### config.mk
export PLATFORM = asap7
export DESIGN_NAME = led_fade_pwm
export DESIGN_NICKNAME = d
export VERILOG_FILES = /design/src/rtl/led_pkg.sv /design/src/rtl/pwm_ramp_channel.sv /design/src/rtl/led_fade_pwm.sv
export SDC_FILE = /design/constraint.sdc
export NUM_CORES = 1
export LEC_CHECK = 0
export BUFFER_PORTS_ARGS = -buffer_cell BUFx2_ASAP7_75t_R
export CORE_ASPECT_RATIO = 1.4
export CORE_MARGIN = 1
export CORE_UTILIZATION = 40
export CORNER = TC
export CTS_BUF_LIST = BUFx8_ASAP7_75t_R
export DETAILED_ROUTE_END_ITERATION = 8
export SYNTH_ARGS = -nofsm -noshare
export SYNTH_HDL_FRONTEND = slang
export SYNTH_SLANG_ARGS = --single-unit
### constraint.sdc
# times in ps, capacitances in fF
create_clock -name clk -period 509 [get_ports clk]
set_input_delay 50.9 -clock clk [delete_from_list [all_inputs] [get_ports clk]]
set_output_delay 50.9 -clock clk [all_outputs]
set_load 5 [all_outputs]
### src/rtl/led_pkg.sv
// Shared definitions for the LED fade stage: colour codes, FSM states, decode helpers.
package led_pkg;

  localparam logic [1:0] CODE_OFF  = 2'b00;
  localparam logic [1:0] CODE_RED  = 2'b01;
  localparam logic [1:0] CODE_BLUE = 2'b10;
  localparam logic [1:0] CODE_BOTH = 2'b11;

  typedef enum logic {
    IDLE = 1'b0,
    FADE = 1'b1
  } state_e;

  function automatic logic code_red(input logic [1:0] code);
    return (code == CODE_RED) || (code == CODE_BOTH);
  endfunction

  function automatic logic code_blue(input logic [1:0] code);
    return !((code == CODE_OFF) || (code == CODE_RED));
  endfunction

endpackage

### src/rtl/pwm_ramp_channel.sv
// One LED channel: duty register ramping one LSB per step toward 0 or full scale,
// plus the registered PWM compare driving the pin.
module pwm_ramp_channel #(
  parameter int unsigned PWM_BITS = 8
) (
  input  logic                clk,
  input  logic                rst,
  input  logic                i_on,
  input  logic                i_step,
  input  logic [PWM_BITS-1:0] i_pwm_cnt,
  output logic                o_eq_c,
  output logic                o_pin
);

  localparam logic [PWM_BITS-1:0] MAX_DUTY = '1;

  logic [PWM_BITS-1:0] r_duty;
  logic [PWM_BITS-1:0] w_target;
  logic [PWM_BITS-1:0] w_duty_next;
  logic                r_pin;

  // Target is always an end stop, so a step toward it can never wrap.
  always_comb begin
    w_target    = i_on ? MAX_DUTY : '0;
    w_duty_next = r_duty;
    if (i_step && (r_duty != w_target)) begin
      w_duty_next = i_on ? (r_duty + PWM_BITS'(1)) : (r_duty - PWM_BITS'(1));
    end
  end

  // Equality is reported for the post-step duty so the FSM can leave FADE on the final step.
  assign o_eq_c = (w_duty_next == w_target);

  always_ff @(posedge clk or posedge rst) begin
    if (rst) begin
      r_duty <= '0;
      r_pin  <= 1'b0;
    end else begin
      r_duty <= w_duty_next;
      r_pin  <= (r_duty == MAX_DUTY) | (i_pwm_cnt < r_duty);
    end
  end

  assign o_pin = r_pin;

endmodule

### src/rtl/led_fade_pwm.sv
// Bicolor LED driver: registers the sequencer colour code and fades four PWM
// channels linearly toward the decoded on/off targets.
module led_fade_pwm
  import led_pkg::*;
#(
  parameter int unsigned PWM_BITS    = 8,
  parameter int unsigned STEP_CYCLES = 125_000
) (
  input  logic       clk,
  input  logic       rst,
  input  logic [3:0] color,
  output logic       red1,
  output logic       blue1,
  output logic       red2,
  output logic       blue2,
  output logic       busy
);

  localparam int unsigned        PRESC_W    = (STEP_CYCLES > 1) ? $clog2(STEP_CYCLES) : 1;
  localparam logic [PRESC_W-1:0] PRESC_LAST = PRESC_W'(STEP_CYCLES - 1);

  logic [3:0]          r_color_q;
  logic [3:0]          r_color_prev;
  logic [PRESC_W-1:0]  r_presc;
  logic [PWM_BITS-1:0] r_pwm_cnt;
  state_e              r_state;
  state_e              w_next_state;
  logic                r_busy;
  logic                w_change;
  logic                w_step;
  logic                w_all_eq;
  logic [3:0]          w_on;
  logic [3:0]          w_eq;
  logic [3:0]          w_pin;

  always_ff @(posedge clk or posedge rst) begin
    if (rst) begin
      r_color_q    <= '0;
      r_color_prev <= '0;
    end else begin
      r_color_q    <= color;
      r_color_prev <= r_color_q;
    end
  end

  assign w_change = (r_color_q != r_color_prev);
  assign w_step   = (r_state == FADE) && (r_presc == PRESC_LAST);

  // Prescaler rests at 0 in IDLE and restarts on any code change.
  always_ff @(posedge clk or posedge rst) begin
    if (rst) begin
      r_presc <= '0;
    end else if ((r_state == IDLE) || w_change || w_step) begin
      r_presc <= '0;
    end else begin
      r_presc <= r_presc + PRESC_W'(1);
    end
  end

  always_ff @(posedge clk or posedge rst) begin
    if (rst) begin
      r_pwm_cnt <= '0;
    end else begin
      r_pwm_cnt <= r_pwm_cnt + PWM_BITS'(1);
    end
  end

  // Index map: 3 blue1, 2 red1, 1 blue2, 0 red2.
  assign w_on = {code_blue(r_color_q[3:2]), code_red(r_color_q[3:2]),
                 code_blue(r_color_q[1:0]), code_red(r_color_q[1:0])};

  for (genvar i = 0; i < 4; i++) begin : g_ch
    pwm_ramp_channel #(
      .PWM_BITS(PWM_BITS)
    ) u_ch (
      .clk      (clk),
      .rst      (rst),
      .i_on     (w_on[i]),
      .i_step   (w_step),
      .i_pwm_cnt(r_pwm_cnt),
      .o_eq_c   (w_eq[i]),
      .o_pin    (w_pin[i])
    );
  end

  assign w_all_eq = &w_eq;

  always_ff @(posedge clk or posedge rst) begin
    if (rst) begin
      r_state <= IDLE;
      r_busy  <= 1'b0;
    end else begin
      r_state <= w_next_state;
      r_busy  <= (w_next_state == FADE);
    end
  end

  always_comb begin
    w_next_state = r_state;
    case (r_state)
      IDLE:    if (!w_all_eq) w_next_state = FADE;
      FADE:    if (w_all_eq)  w_next_state = IDLE;
      default: w_next_state = IDLE;
    endcase
  end

  assign red1  = w_pin[2];
  assign blue1 = w_pin[3];
  assign red2  = w_pin[0];
  assign blue2 = w_pin[1];
  assign busy  = r_busy;

endmodule

==> flow_summary.ini, run 1 <==
[power_and_ir_drop]
ir_drop_v = 0.001026
power.switching_w = 0.00007358
pwr-share-comb_pct = 10.0
powerDensity_nw_per_um2 = 3058
p_clk_share_pct = 50.2
p_leak_nw = 61.08
seqPwrFrac_pct = 39.7
power.internal_w = 0.0001738
p_sw_share_pct = 29.74

[cts]
clock-sinks = 70
cts_made_buffers = 9
cts_tree = done
h-tree-depth = 3
cts_resized = 0
clkTransAtPathRegs_ps = 15
cts_setup_buffers = 0
insertion_delay_ps = 53
clockBufferDepth = 2
root_buffer = BUFx8

[global_route]
grt_use_total_pct = 7.466
grt_pass1_vias = 4654
grt_overflow = 0
grt_start_max_net_pins = 45
grt_pass1_wl_um = 2300

[floorplanning]
fp.dieArea_um2 = 242.7
initial_core_util_pct = 40.49
num_rows = 59
die_width_um = 13.46
core_area_um2 = 181.5
ios = 11
die_h_um = 18.04

[logic_synthesis]
synth_seq_cells = 70
synth_top_area_cell = DFFASRHQNx1
ys_top_cells_by_area = DFFASRHQNx1, XNOR2x2, INVx1
syn_inst = 536
synth_top_flop_cell = DFFASRHQNx1
ys_seq_area_share_pct = 36.11
ys_async_sr_fraction_pct = 100.0
syn_area_per_cell_um2 = 0.1371
synthDistinctLibCells = 43
yosysWarnings = 1
yosysTopAreaCellShare_pct = 36.11
netlist_area_um2 = 73.48

[critical_path]
critPathKind = flop to flop
critPathCaptureType = flop
worst_ep_required_time_ps = 557
cp.arrival_ps = 484
ff2ff_path_depth = 9
critPathLaunchType = flop
path_max_fanout = 11

[cells_and_area]
final_cell_mix = DFFASRHQNx1, TIEHIx1, INVx1
fillers = 955
multi_input_area_um2 = 40.90
antenna_cells = 0
drive_gt1_share_pct = 26.90
fin_nets = 614
area_growth_pct = 10.10
finalInstanceArea_um2 = 80.90
seq_area_um2 = 26.54

[sta]
finClkSkew_ps = 2.816
finalCriticalPeriod_ps = 435.8
period_share_pct = 85.61
max_freq_mhz = 2295
setup_viol = 0
slew_headroom_pct = 35.42
report.final.slew_viol_count = 0
hold_viol = 0
tightest_slew_ps = 206.6
whs_ps = 15.14
fin_setup_tns_ps = 0
rsz0062_at_grt = no

[placement]
place_congestion = 0.5354
hpwl_um = 1089
io_buffers = 10
place_area_um2 = 78.69

[drt]
vias_per_cell = 6.935
first_iter_violations = 130
dr.pass1.iters = 4
wl_per_cell_um = 1.967
route.detailed.drc = 0
wl_um = 1424
ant_nets = 0
num_vias = 5021

[hold_path]
worstHoldPathType = input pin to flop
hold_depth = 2

[flow_run]
drv_cap = 0

[outcome]
status = finished, final reports clean
[power groups by stage]
stage          registers (W)  logic (W)  clock network, W
3_3_place_gp        0.000100  0.0000242                 0
3_5_place_dp        0.000101  0.0000243                 0
4_1_cts            0.0000983  0.0000249          0.000127
2_1_floorplan      0.0000998  0.0000214                 0
6_report           0.0000983  0.0000248          0.000124
5_1_grt            0.0000983  0.0000263          0.000133
[state kept, by name, indices dropped and copies added, names as in the netlist]
register / flops
g_ch.u_ch.o_pin: 4
busy: 1
g_ch.u_ch.r_duty: 32
r_pwm_cnt: 8
r_color_q: 4
r_color_prev: 4
r_presc: 17
[cells by family after synthesis]
kind of cell    Yosys count  share of synthesized area (%)
compound gates          102                          16.31
xor+xnor                 45                          9.861
fa+ha+maj                14                          2.897
buf+inv                 105                          8.175
flops                    70                          36.11
other cells               1                        0.05952
simple gates            199                          26.59
[metal layers]
| metal | GRT usage, % | vias up | wire [um] |
|---|---|---|---|
| M1 | - | 1912 | - |
| M2 | 15.09 | 2922 | 513 |
| M3 | 17.46 | 163 | 823 |
| M4 | 1.173 | 24 | 57 |
| M5 | 2.232 | 0 | 29 |
| M6 | 0 | 0 | 0 |
| M7 | 0 | - | 0 |
[worst paths after layout]
check	from	end	slack [ps]
setup / recovery	r_presc[0]	busy	73
hold / removal	color[1]	r_color_q[1]	15
setup reg to reg	r_presc[0]	busy	73
hold reg to reg	r_pwm_cnt[0]	r_pwm_cnt[0]	59
max in group asynchronous	rst	g_ch[3].u_ch.r_duty[0]	341
min in group asynchronous	rst	g_ch[0].u_ch.r_duty[5]	41
[synthesized netlist by cell type, types with 5 or more instances]
library cell	count
DFFASRHQNx1	70
XNOR2x2	26
OR4x1	16
AO22x1	5
OA21x2	24
BUFx2	31
NAND3x1	6
AND5x1	16
OAI22x1	5
INVx1	66
NOR2x1	22
AO21x1	25
OR2x2	9
OR3x1	15
NAND2x1	31
XOR2x2	17
AOI22x1	5
OAI21x1	15
AND4x1	10
AND3x1	26
AND2x2	25
MAJx2	10
OR5x1	15
[metrics by stage]
step / total power [W] / setup WS [ps] / utilization [%] / cells
2_1_floorplan: 0.0001213 / 102.3 / - / 605
3_3_place_gp: 0.0001247 / 80.02 / 43.35 / 707
3_5_place_dp: 0.0001248 / 76.44 / 43.35 / 707
4_1_cts: 0.0002501 / 75.01 / 44.57 / 724
5_1_grt: 0.0002577 / 62.12 / 44.57 / 724
6_report: 0.0002474 / 73.23 / 44.57 / 724
[timing repair]
action / CTS / global route
hold endpoints to repair: 4 / 0
hold buffers: 4 / 0
setup endpoints to repair: 0 / 0
[worst max-delay path, cell delays in order (launching register included)]
cell and delay [ps]:
DFFASRHQNx1 76, OR3x2 52, OR5x1 73, AOI211x1 39, BUFx3 40, INVx5 11, OA21x2 26, OR5x1 46
OR4x1 39, AO211x2 24
[layout make-up]
class / instances / share of cell area, %
flip-flops and latches: 70 / 32.80
clock inverters: 3 / 0.2163
inverters: 68 / 3.784
repair buffers: 25 / 2.451
multi-input cells: 360 / 50.55
well taps: 118 / 4.253
tie cells: 70 / 3.784
clock buffers: 10 / 2.163
Note: power is estimated with default switching activity, not from simulation.
==> inputs of run 2 (changes only) <==
==> constraint.sdc (replaced) <==
# times in ps, capacitances in fF
create_clock -name clk -period 509 [get_ports clk]
set_input_delay 101.8 -clock clk [delete_from_list [all_inputs] [get_ports clk]]
set_output_delay 101.8 -clock clk [all_outputs]
set_load 5 [all_outputs]
==> run 2 against run 1 <==
Against the previous run:
- clock skew up 0.67 ps
- critical path depth stayed put
- largest power group unchanged
- wire length fell by 0.35%
- clock power is essentially flat
==> flow_summary.ini, run 2 (same netlist as run 1, synthesis figures left out) <==
[power_and_ir_drop]
power.internal_w = 0.0001687
p_clk_share_pct = 50.2
ir_drop_v = 0.001126
p_sw_share_pct = 31.51
pwr-share-comb_pct = 9.9
p_leak_nw = 60.64
seqPwrFrac_pct = 39.8
powerDensity_nw_per_um2 = 3057
power.switching_w = 0.00007765

[drt]
m2Wirelength_um = 505
num_vias = 5017
wl_um = 1419
route.m3.wl_um = 825
vias_per_cell = 6.958
route.detailed.drc = 0
ant_nets = 0
first_iter_violations = 167
dr.pass1.iters = 3
wl_m4_um = 65
wl_per_cell_um = 1.968

[flow_run]
drv_cap = 0

[critical_path]
critPathLaunchType = flop
cp.arrival_ps = 485
cpMaxStageDelayCell = DFFASRHQNx1
path_common_cell = OR5x1
path_cells = OR3x2, OR5x1, AOI211x1, BUFx3, INVx5, OA21x2, OR5x1, OR4x1, AO211x2
worst_ep_required_time_ps = 557
critPathKind = flop to flop
critPathCaptureType = flop
path_max_fanout = 11
slowest_delay_ps = 76

[floorplanning]
ios = 11
core_area_um2 = 181.5
die_width_um = 13.46
num_rows = 59
die_h_um = 18.04
initial_core_util_pct = 40.49
fp.dieArea_um2 = 242.7

[outcome]
status = finished, final reports clean

[global_route]
grt_use_total_pct = 7.281
grt_overflow = 0
grt_pass1_vias = 4648
grt_pass1_wl_um = 2255
grt_start_max_net_pins = 46

[cts]
postCtsHoldBufs = 0
cts_tree = done
clkTransAtPathRegs_ps = 16
root_buffer = BUFx8
cts_made_buffers = 9
insertion_delay_ps = 54
clockBufferDepth = 2
clock-sinks = 70
cts_setup_buffers = 0
cts_resized = 0
h-tree-depth = 3

[sta]
fin_setup_tns_ps = 0
setup_viol = 0
max_freq_mhz = 2288
hold_viol = 0
whs_ps = 47.91
finalCriticalPeriod_ps = 437.0
rsz0062_at_grt = no
tightest_slew_ps = 204.6
finClkSkew_ps = 3.490
slew_headroom_pct = 36.07
report.final.slew_viol_count = 0
period_share_pct = 85.86

[cells_and_area]
largest_register_ff_count = 32
final_cell_mix = DFFASRHQNx1, TIEHIx1, INVx1
drive_gt1_share_pct = 26.53
top_register = g_ch.u_ch.r_duty
reg_top3 = g_ch.u_ch.r_duty x32, r_presc x17, r_pwm_cnt x8
area_growth_pct = 9.683
fillers = 917
antenna_cells = 0
fin_nets = 609

[placement]
place_congestion = 0.5355
io_buffers = 10
hpwl_um = 1080

[hold_path]
worstHoldPathType = input pin to flop
## run 2: cell count changes in the layout (fill, tap and decap cells not counted)
cell | before | now
INVx2 | 3 | 5
INVx3 | 1 | 2
BUFx3 | 11 | 9
BUFx2 | 14 | 10
BUFx8 | 10 | 9
BUFx6f | 0 | 1
## run 2: layout make-up
class / count / area (um^2) / share of cell area (%)
clock buffer: 9 / 1.575 / 1.954
clock inverter: 6 / 0.3645 / 0.4522
tie: 70 / 3.062 / 3.799
sequential: 70 / 26.54 / 32.92
timing repair buffer: 20 / 1.662 / 2.062
inverter: 68 / 3.062 / 3.799
multi-input combinational: 360 / 40.90 / 50.74
tap: 118 / 3.441 / 4.269
## run 2: metrics by stage
| step | instances | setup slack (ps) | instance area (um^2) | power (W) | util [%] |
|---|---|---|---|---|---|
| 2_1_floorplan | 605 | 102.3 | 76.50 | 0.0001213 | - |
| 4_1_cts | 721 | 75.00 | 80.60 | 0.0002482 | 44.41 |
| 3_3_place_gp | 706 | 79.41 | 78.66 | 0.0001248 | 43.34 |
| 3_5_place_dp | 706 | 77.40 | 78.66 | 0.0001250 | 43.34 |
| 6_report | 721 | 71.96 | 80.60 | 0.0002464 | 44.41 |
| 5_1_grt | 721 | 62.57 | 80.60 | 0.0002555 | 44.41 |
## run 2: final timing paths
path	from	end	slack, ps	cells past startpoint
min	color[0]	r_color_q[0]	48	1
min in group asynchronous	rst	r_presc[13]	94	2
max reg2reg	r_presc[0]	busy	72	9
min reg2reg	r_pwm_cnt[0]	r_pwm_cnt[0]	59	0
max in group asynchronous	rst	r_presc[4]	310	3
max	r_presc[0]	busy	72	9
## run 2: worst max-delay path, delay by kind of cell, from the launching register on
kind | cells | cell delay, ps
AO/OA/AOI/OAI | 3 | 90
buffers and inverters | 2 | 51
AND/OR/NAND/NOR | 4 | 211
flip-flops | 1 | 76
## run 2: power groups by stage
stage          Clock, W  Sequential, W  Combinational, W
2_1_floorplan         0      0.0000998         0.0000214
3_3_place_gp          0       0.000100         0.0000244
3_5_place_dp          0       0.000101         0.0000244
4_1_cts        0.000126      0.0000982         0.0000245
5_1_grt        0.000131      0.0000981         0.0000260
6_report       0.000124      0.0000981         0.0000245
## run 2: per-layer routing
metal / GRT usage [%] / part of all wire, % / vias to the layer above
M1: - / - / 1905
M2: 14.66 / 36 / 2911
M3: 17.15 / 58 / 178
M4: 1.470 / 4.6 / 23
M5: 1.738 / 1.6 / 0
M6: 0 / 0 / 0
M7: 0 / 0 / -
==> inputs of run 3 (changes only) <==
--- a/config.mk
+++ b/config.mk
@@ -12,6 +12,7 @@
 export CORNER = TC
 export CTS_BUF_LIST = BUFx8_ASAP7_75t_R
 export DETAILED_ROUTE_END_ITERATION = 8
+export RECOVER_POWER = 25
 export SYNTH_ARGS = -nofsm -noshare
 export SYNTH_HDL_FRONTEND = slang
 export SYNTH_SLANG_ARGS = --single-unit
==> run 3 against run 2 <==
Against the previous run:
- the run now ends with max-slew violations unresolved
- clock skew did not move
- design area hardly changed
- via count unchanged
- largest cell class unchanged
==> flow_summary.ini, run 3 (same netlist as run 1, synthesis figures left out) <==
[outcome]
status = complete, but fails checks
violations = max-slew violations

[drt]
vias_per_cell = 6.958
route.detailed.drc = 0
route.m3.wl_um = 825
num_vias = 5017
wl_per_cell_um = 1.968
m2Wirelength_um = 505
wl_um = 1419
wl_m4_um = 65
first_iter_violations = 167
ant_nets = 0
dr.pass1.iters = 3

[critical_path]
worst_ep_required_time_ps = 557
path_max_fanout = 11
critPathLaunchType = flop
critPathKind = flop to flop
slowest_delay_ps = 76
path_cells = OR3x2, OR5x1, AOI211x1, BUFx3, INVx5, OA21x2, OR5x1, OR4x1, AO211x2
critPathBufInv = 2
cp.arrival_ps = 485
path_common_cell = OR5x1
cpMaxStageDelayCell = DFFASRHQNx1
critPathCaptureType = flop
critPathTopFamily = simple AND/OR/NAND/NOR gates

[placement]
place_ws_ps = 77.40
io_buffers = 10
place_area_um2 = 78.66
hpwl_um = 1080
place_congestion = 0.5355

[sta]
finClkSkew_ps = 3.490
postLayoutSetupSlackWorst_ps = 71.89
hold_viol = 0
tightest_slew_ps = 395.9
rsz0062_at_grt = no
finalCriticalPeriod_ps = 437.1
max_freq_mhz = 2288
fin_setup_tns_ps = 0
period_share_pct = 85.88
setup_viol = 0
slew_headroom_pct = -23.70
report.final.slew_viol_count = 46

[cts]
root_buffer = BUFx8
cts_resized = 0
insertion_delay_ps = 54
clockBufferDepth = 2
h-tree-depth = 3
cts_made_buffers = 9
postCtsHoldBufs = 0
cts_tree = done
clkTransAtPathRegs_ps = 16
clock-sinks = 70
cts_setup_buffers = 0

[cells_and_area]
antenna_cells = 0
seq_area_um2 = 26.54
fin_util_pct = 44.39
final_cell_mix = DFFASRHQNx1, TIEHIx1, INVx1
reg_top3 = g_ch.u_ch.r_duty x32, r_presc x17, r_pwm_cnt x8
finalInstanceArea_um2 = 80.57
fin_nets = 609
fillers = 919
top_register = g_ch.u_ch.r_duty
drive_gt1_share_pct = 26.20
area_growth_pct = 9.643
largest_register_ff_count = 32
multi_input_area_um2 = 40.90

[floorplanning]
die_width_um = 13.46
fp.dieArea_um2 = 242.7
core_area_um2 = 181.5
ios = 11
die_h_um = 18.04
initial_core_util_pct = 40.49
num_rows = 59

[power_and_ir_drop]
p_leak_nw = 60.59
powerDensity_nw_per_um2 = 3058
power_w = 0.0002464
ir_drop_v = 0.001125

[flow_run]
drv_cap = 0

[hold_path]
worstHoldPathType = input pin to flop

[global_route]
grt_start_max_net_pins = 46
grt_pass1_vias = 4648
grt_use_total_pct = 7.281
grt_overflow = 0
grt_pass1_wl_um = 2255
## run 3: cell count changes in the layout (fill, tap and decap cells not counted)
cell / previous run / this run
INVx2: 5 / 3
INVx1: 66 / 68
## run 3: path summary, 6_finish.rpt
check	to	start	cells past startpoint	slack, ps
hold / removal	r_color_q[0]	color[0]	1	48
setup / recovery	busy	r_presc[0]	9	72
setup reg to reg	busy	r_presc[0]	9	72
min in group asynchronous	r_presc[13]	rst	2	152
max in group asynchronous	r_presc[4]	rst	3	214
hold reg to reg	r_pwm_cnt[0]	r_pwm_cnt[0]	0	59
## run 3: layer usage
metal  part of all wire (%)  global-route usage, %  vias to the layer above
M1                        -                      -                     1905
M2                       36                  14.66                     2911
M3                       58                  17.15                      178
M4                      4.6                  1.470                       23
M5                      1.6                  1.738                        0
M6                        0                      0                        0
M7                        0                      0                        -
## run 3: area by class of cell
type / instances / share of cell area (%)
Clock buffer: 9 / 1.954
Clock inverter: 6 / 0.4524
Inverter: 68 / 3.764
Multi-Input combinational cell: 360 / 50.76
Sequential cell: 70 / 32.94
Tap cell: 118 / 4.271
Tie cell: 70 / 3.800
Timing Repair Buffer: 20 / 2.063
## run 3: where the power goes
part	leakage [nW]	internal [W]	switching, W
clock network	2.48	0.0000632	0.0000605
registers	10.4	0.0000966	0.00000152
logic	47.7	0.00000887	0.0000156
## run 3: through the flow
step / cells / hold WS [ps]
global route: 721 / 44.37
global placement: 706 / 55.53
CTS: 721 / 47.10
floorplan: 605 / 53.53
finish: 721 / 47.91
detailed placement: 706 / 55.95
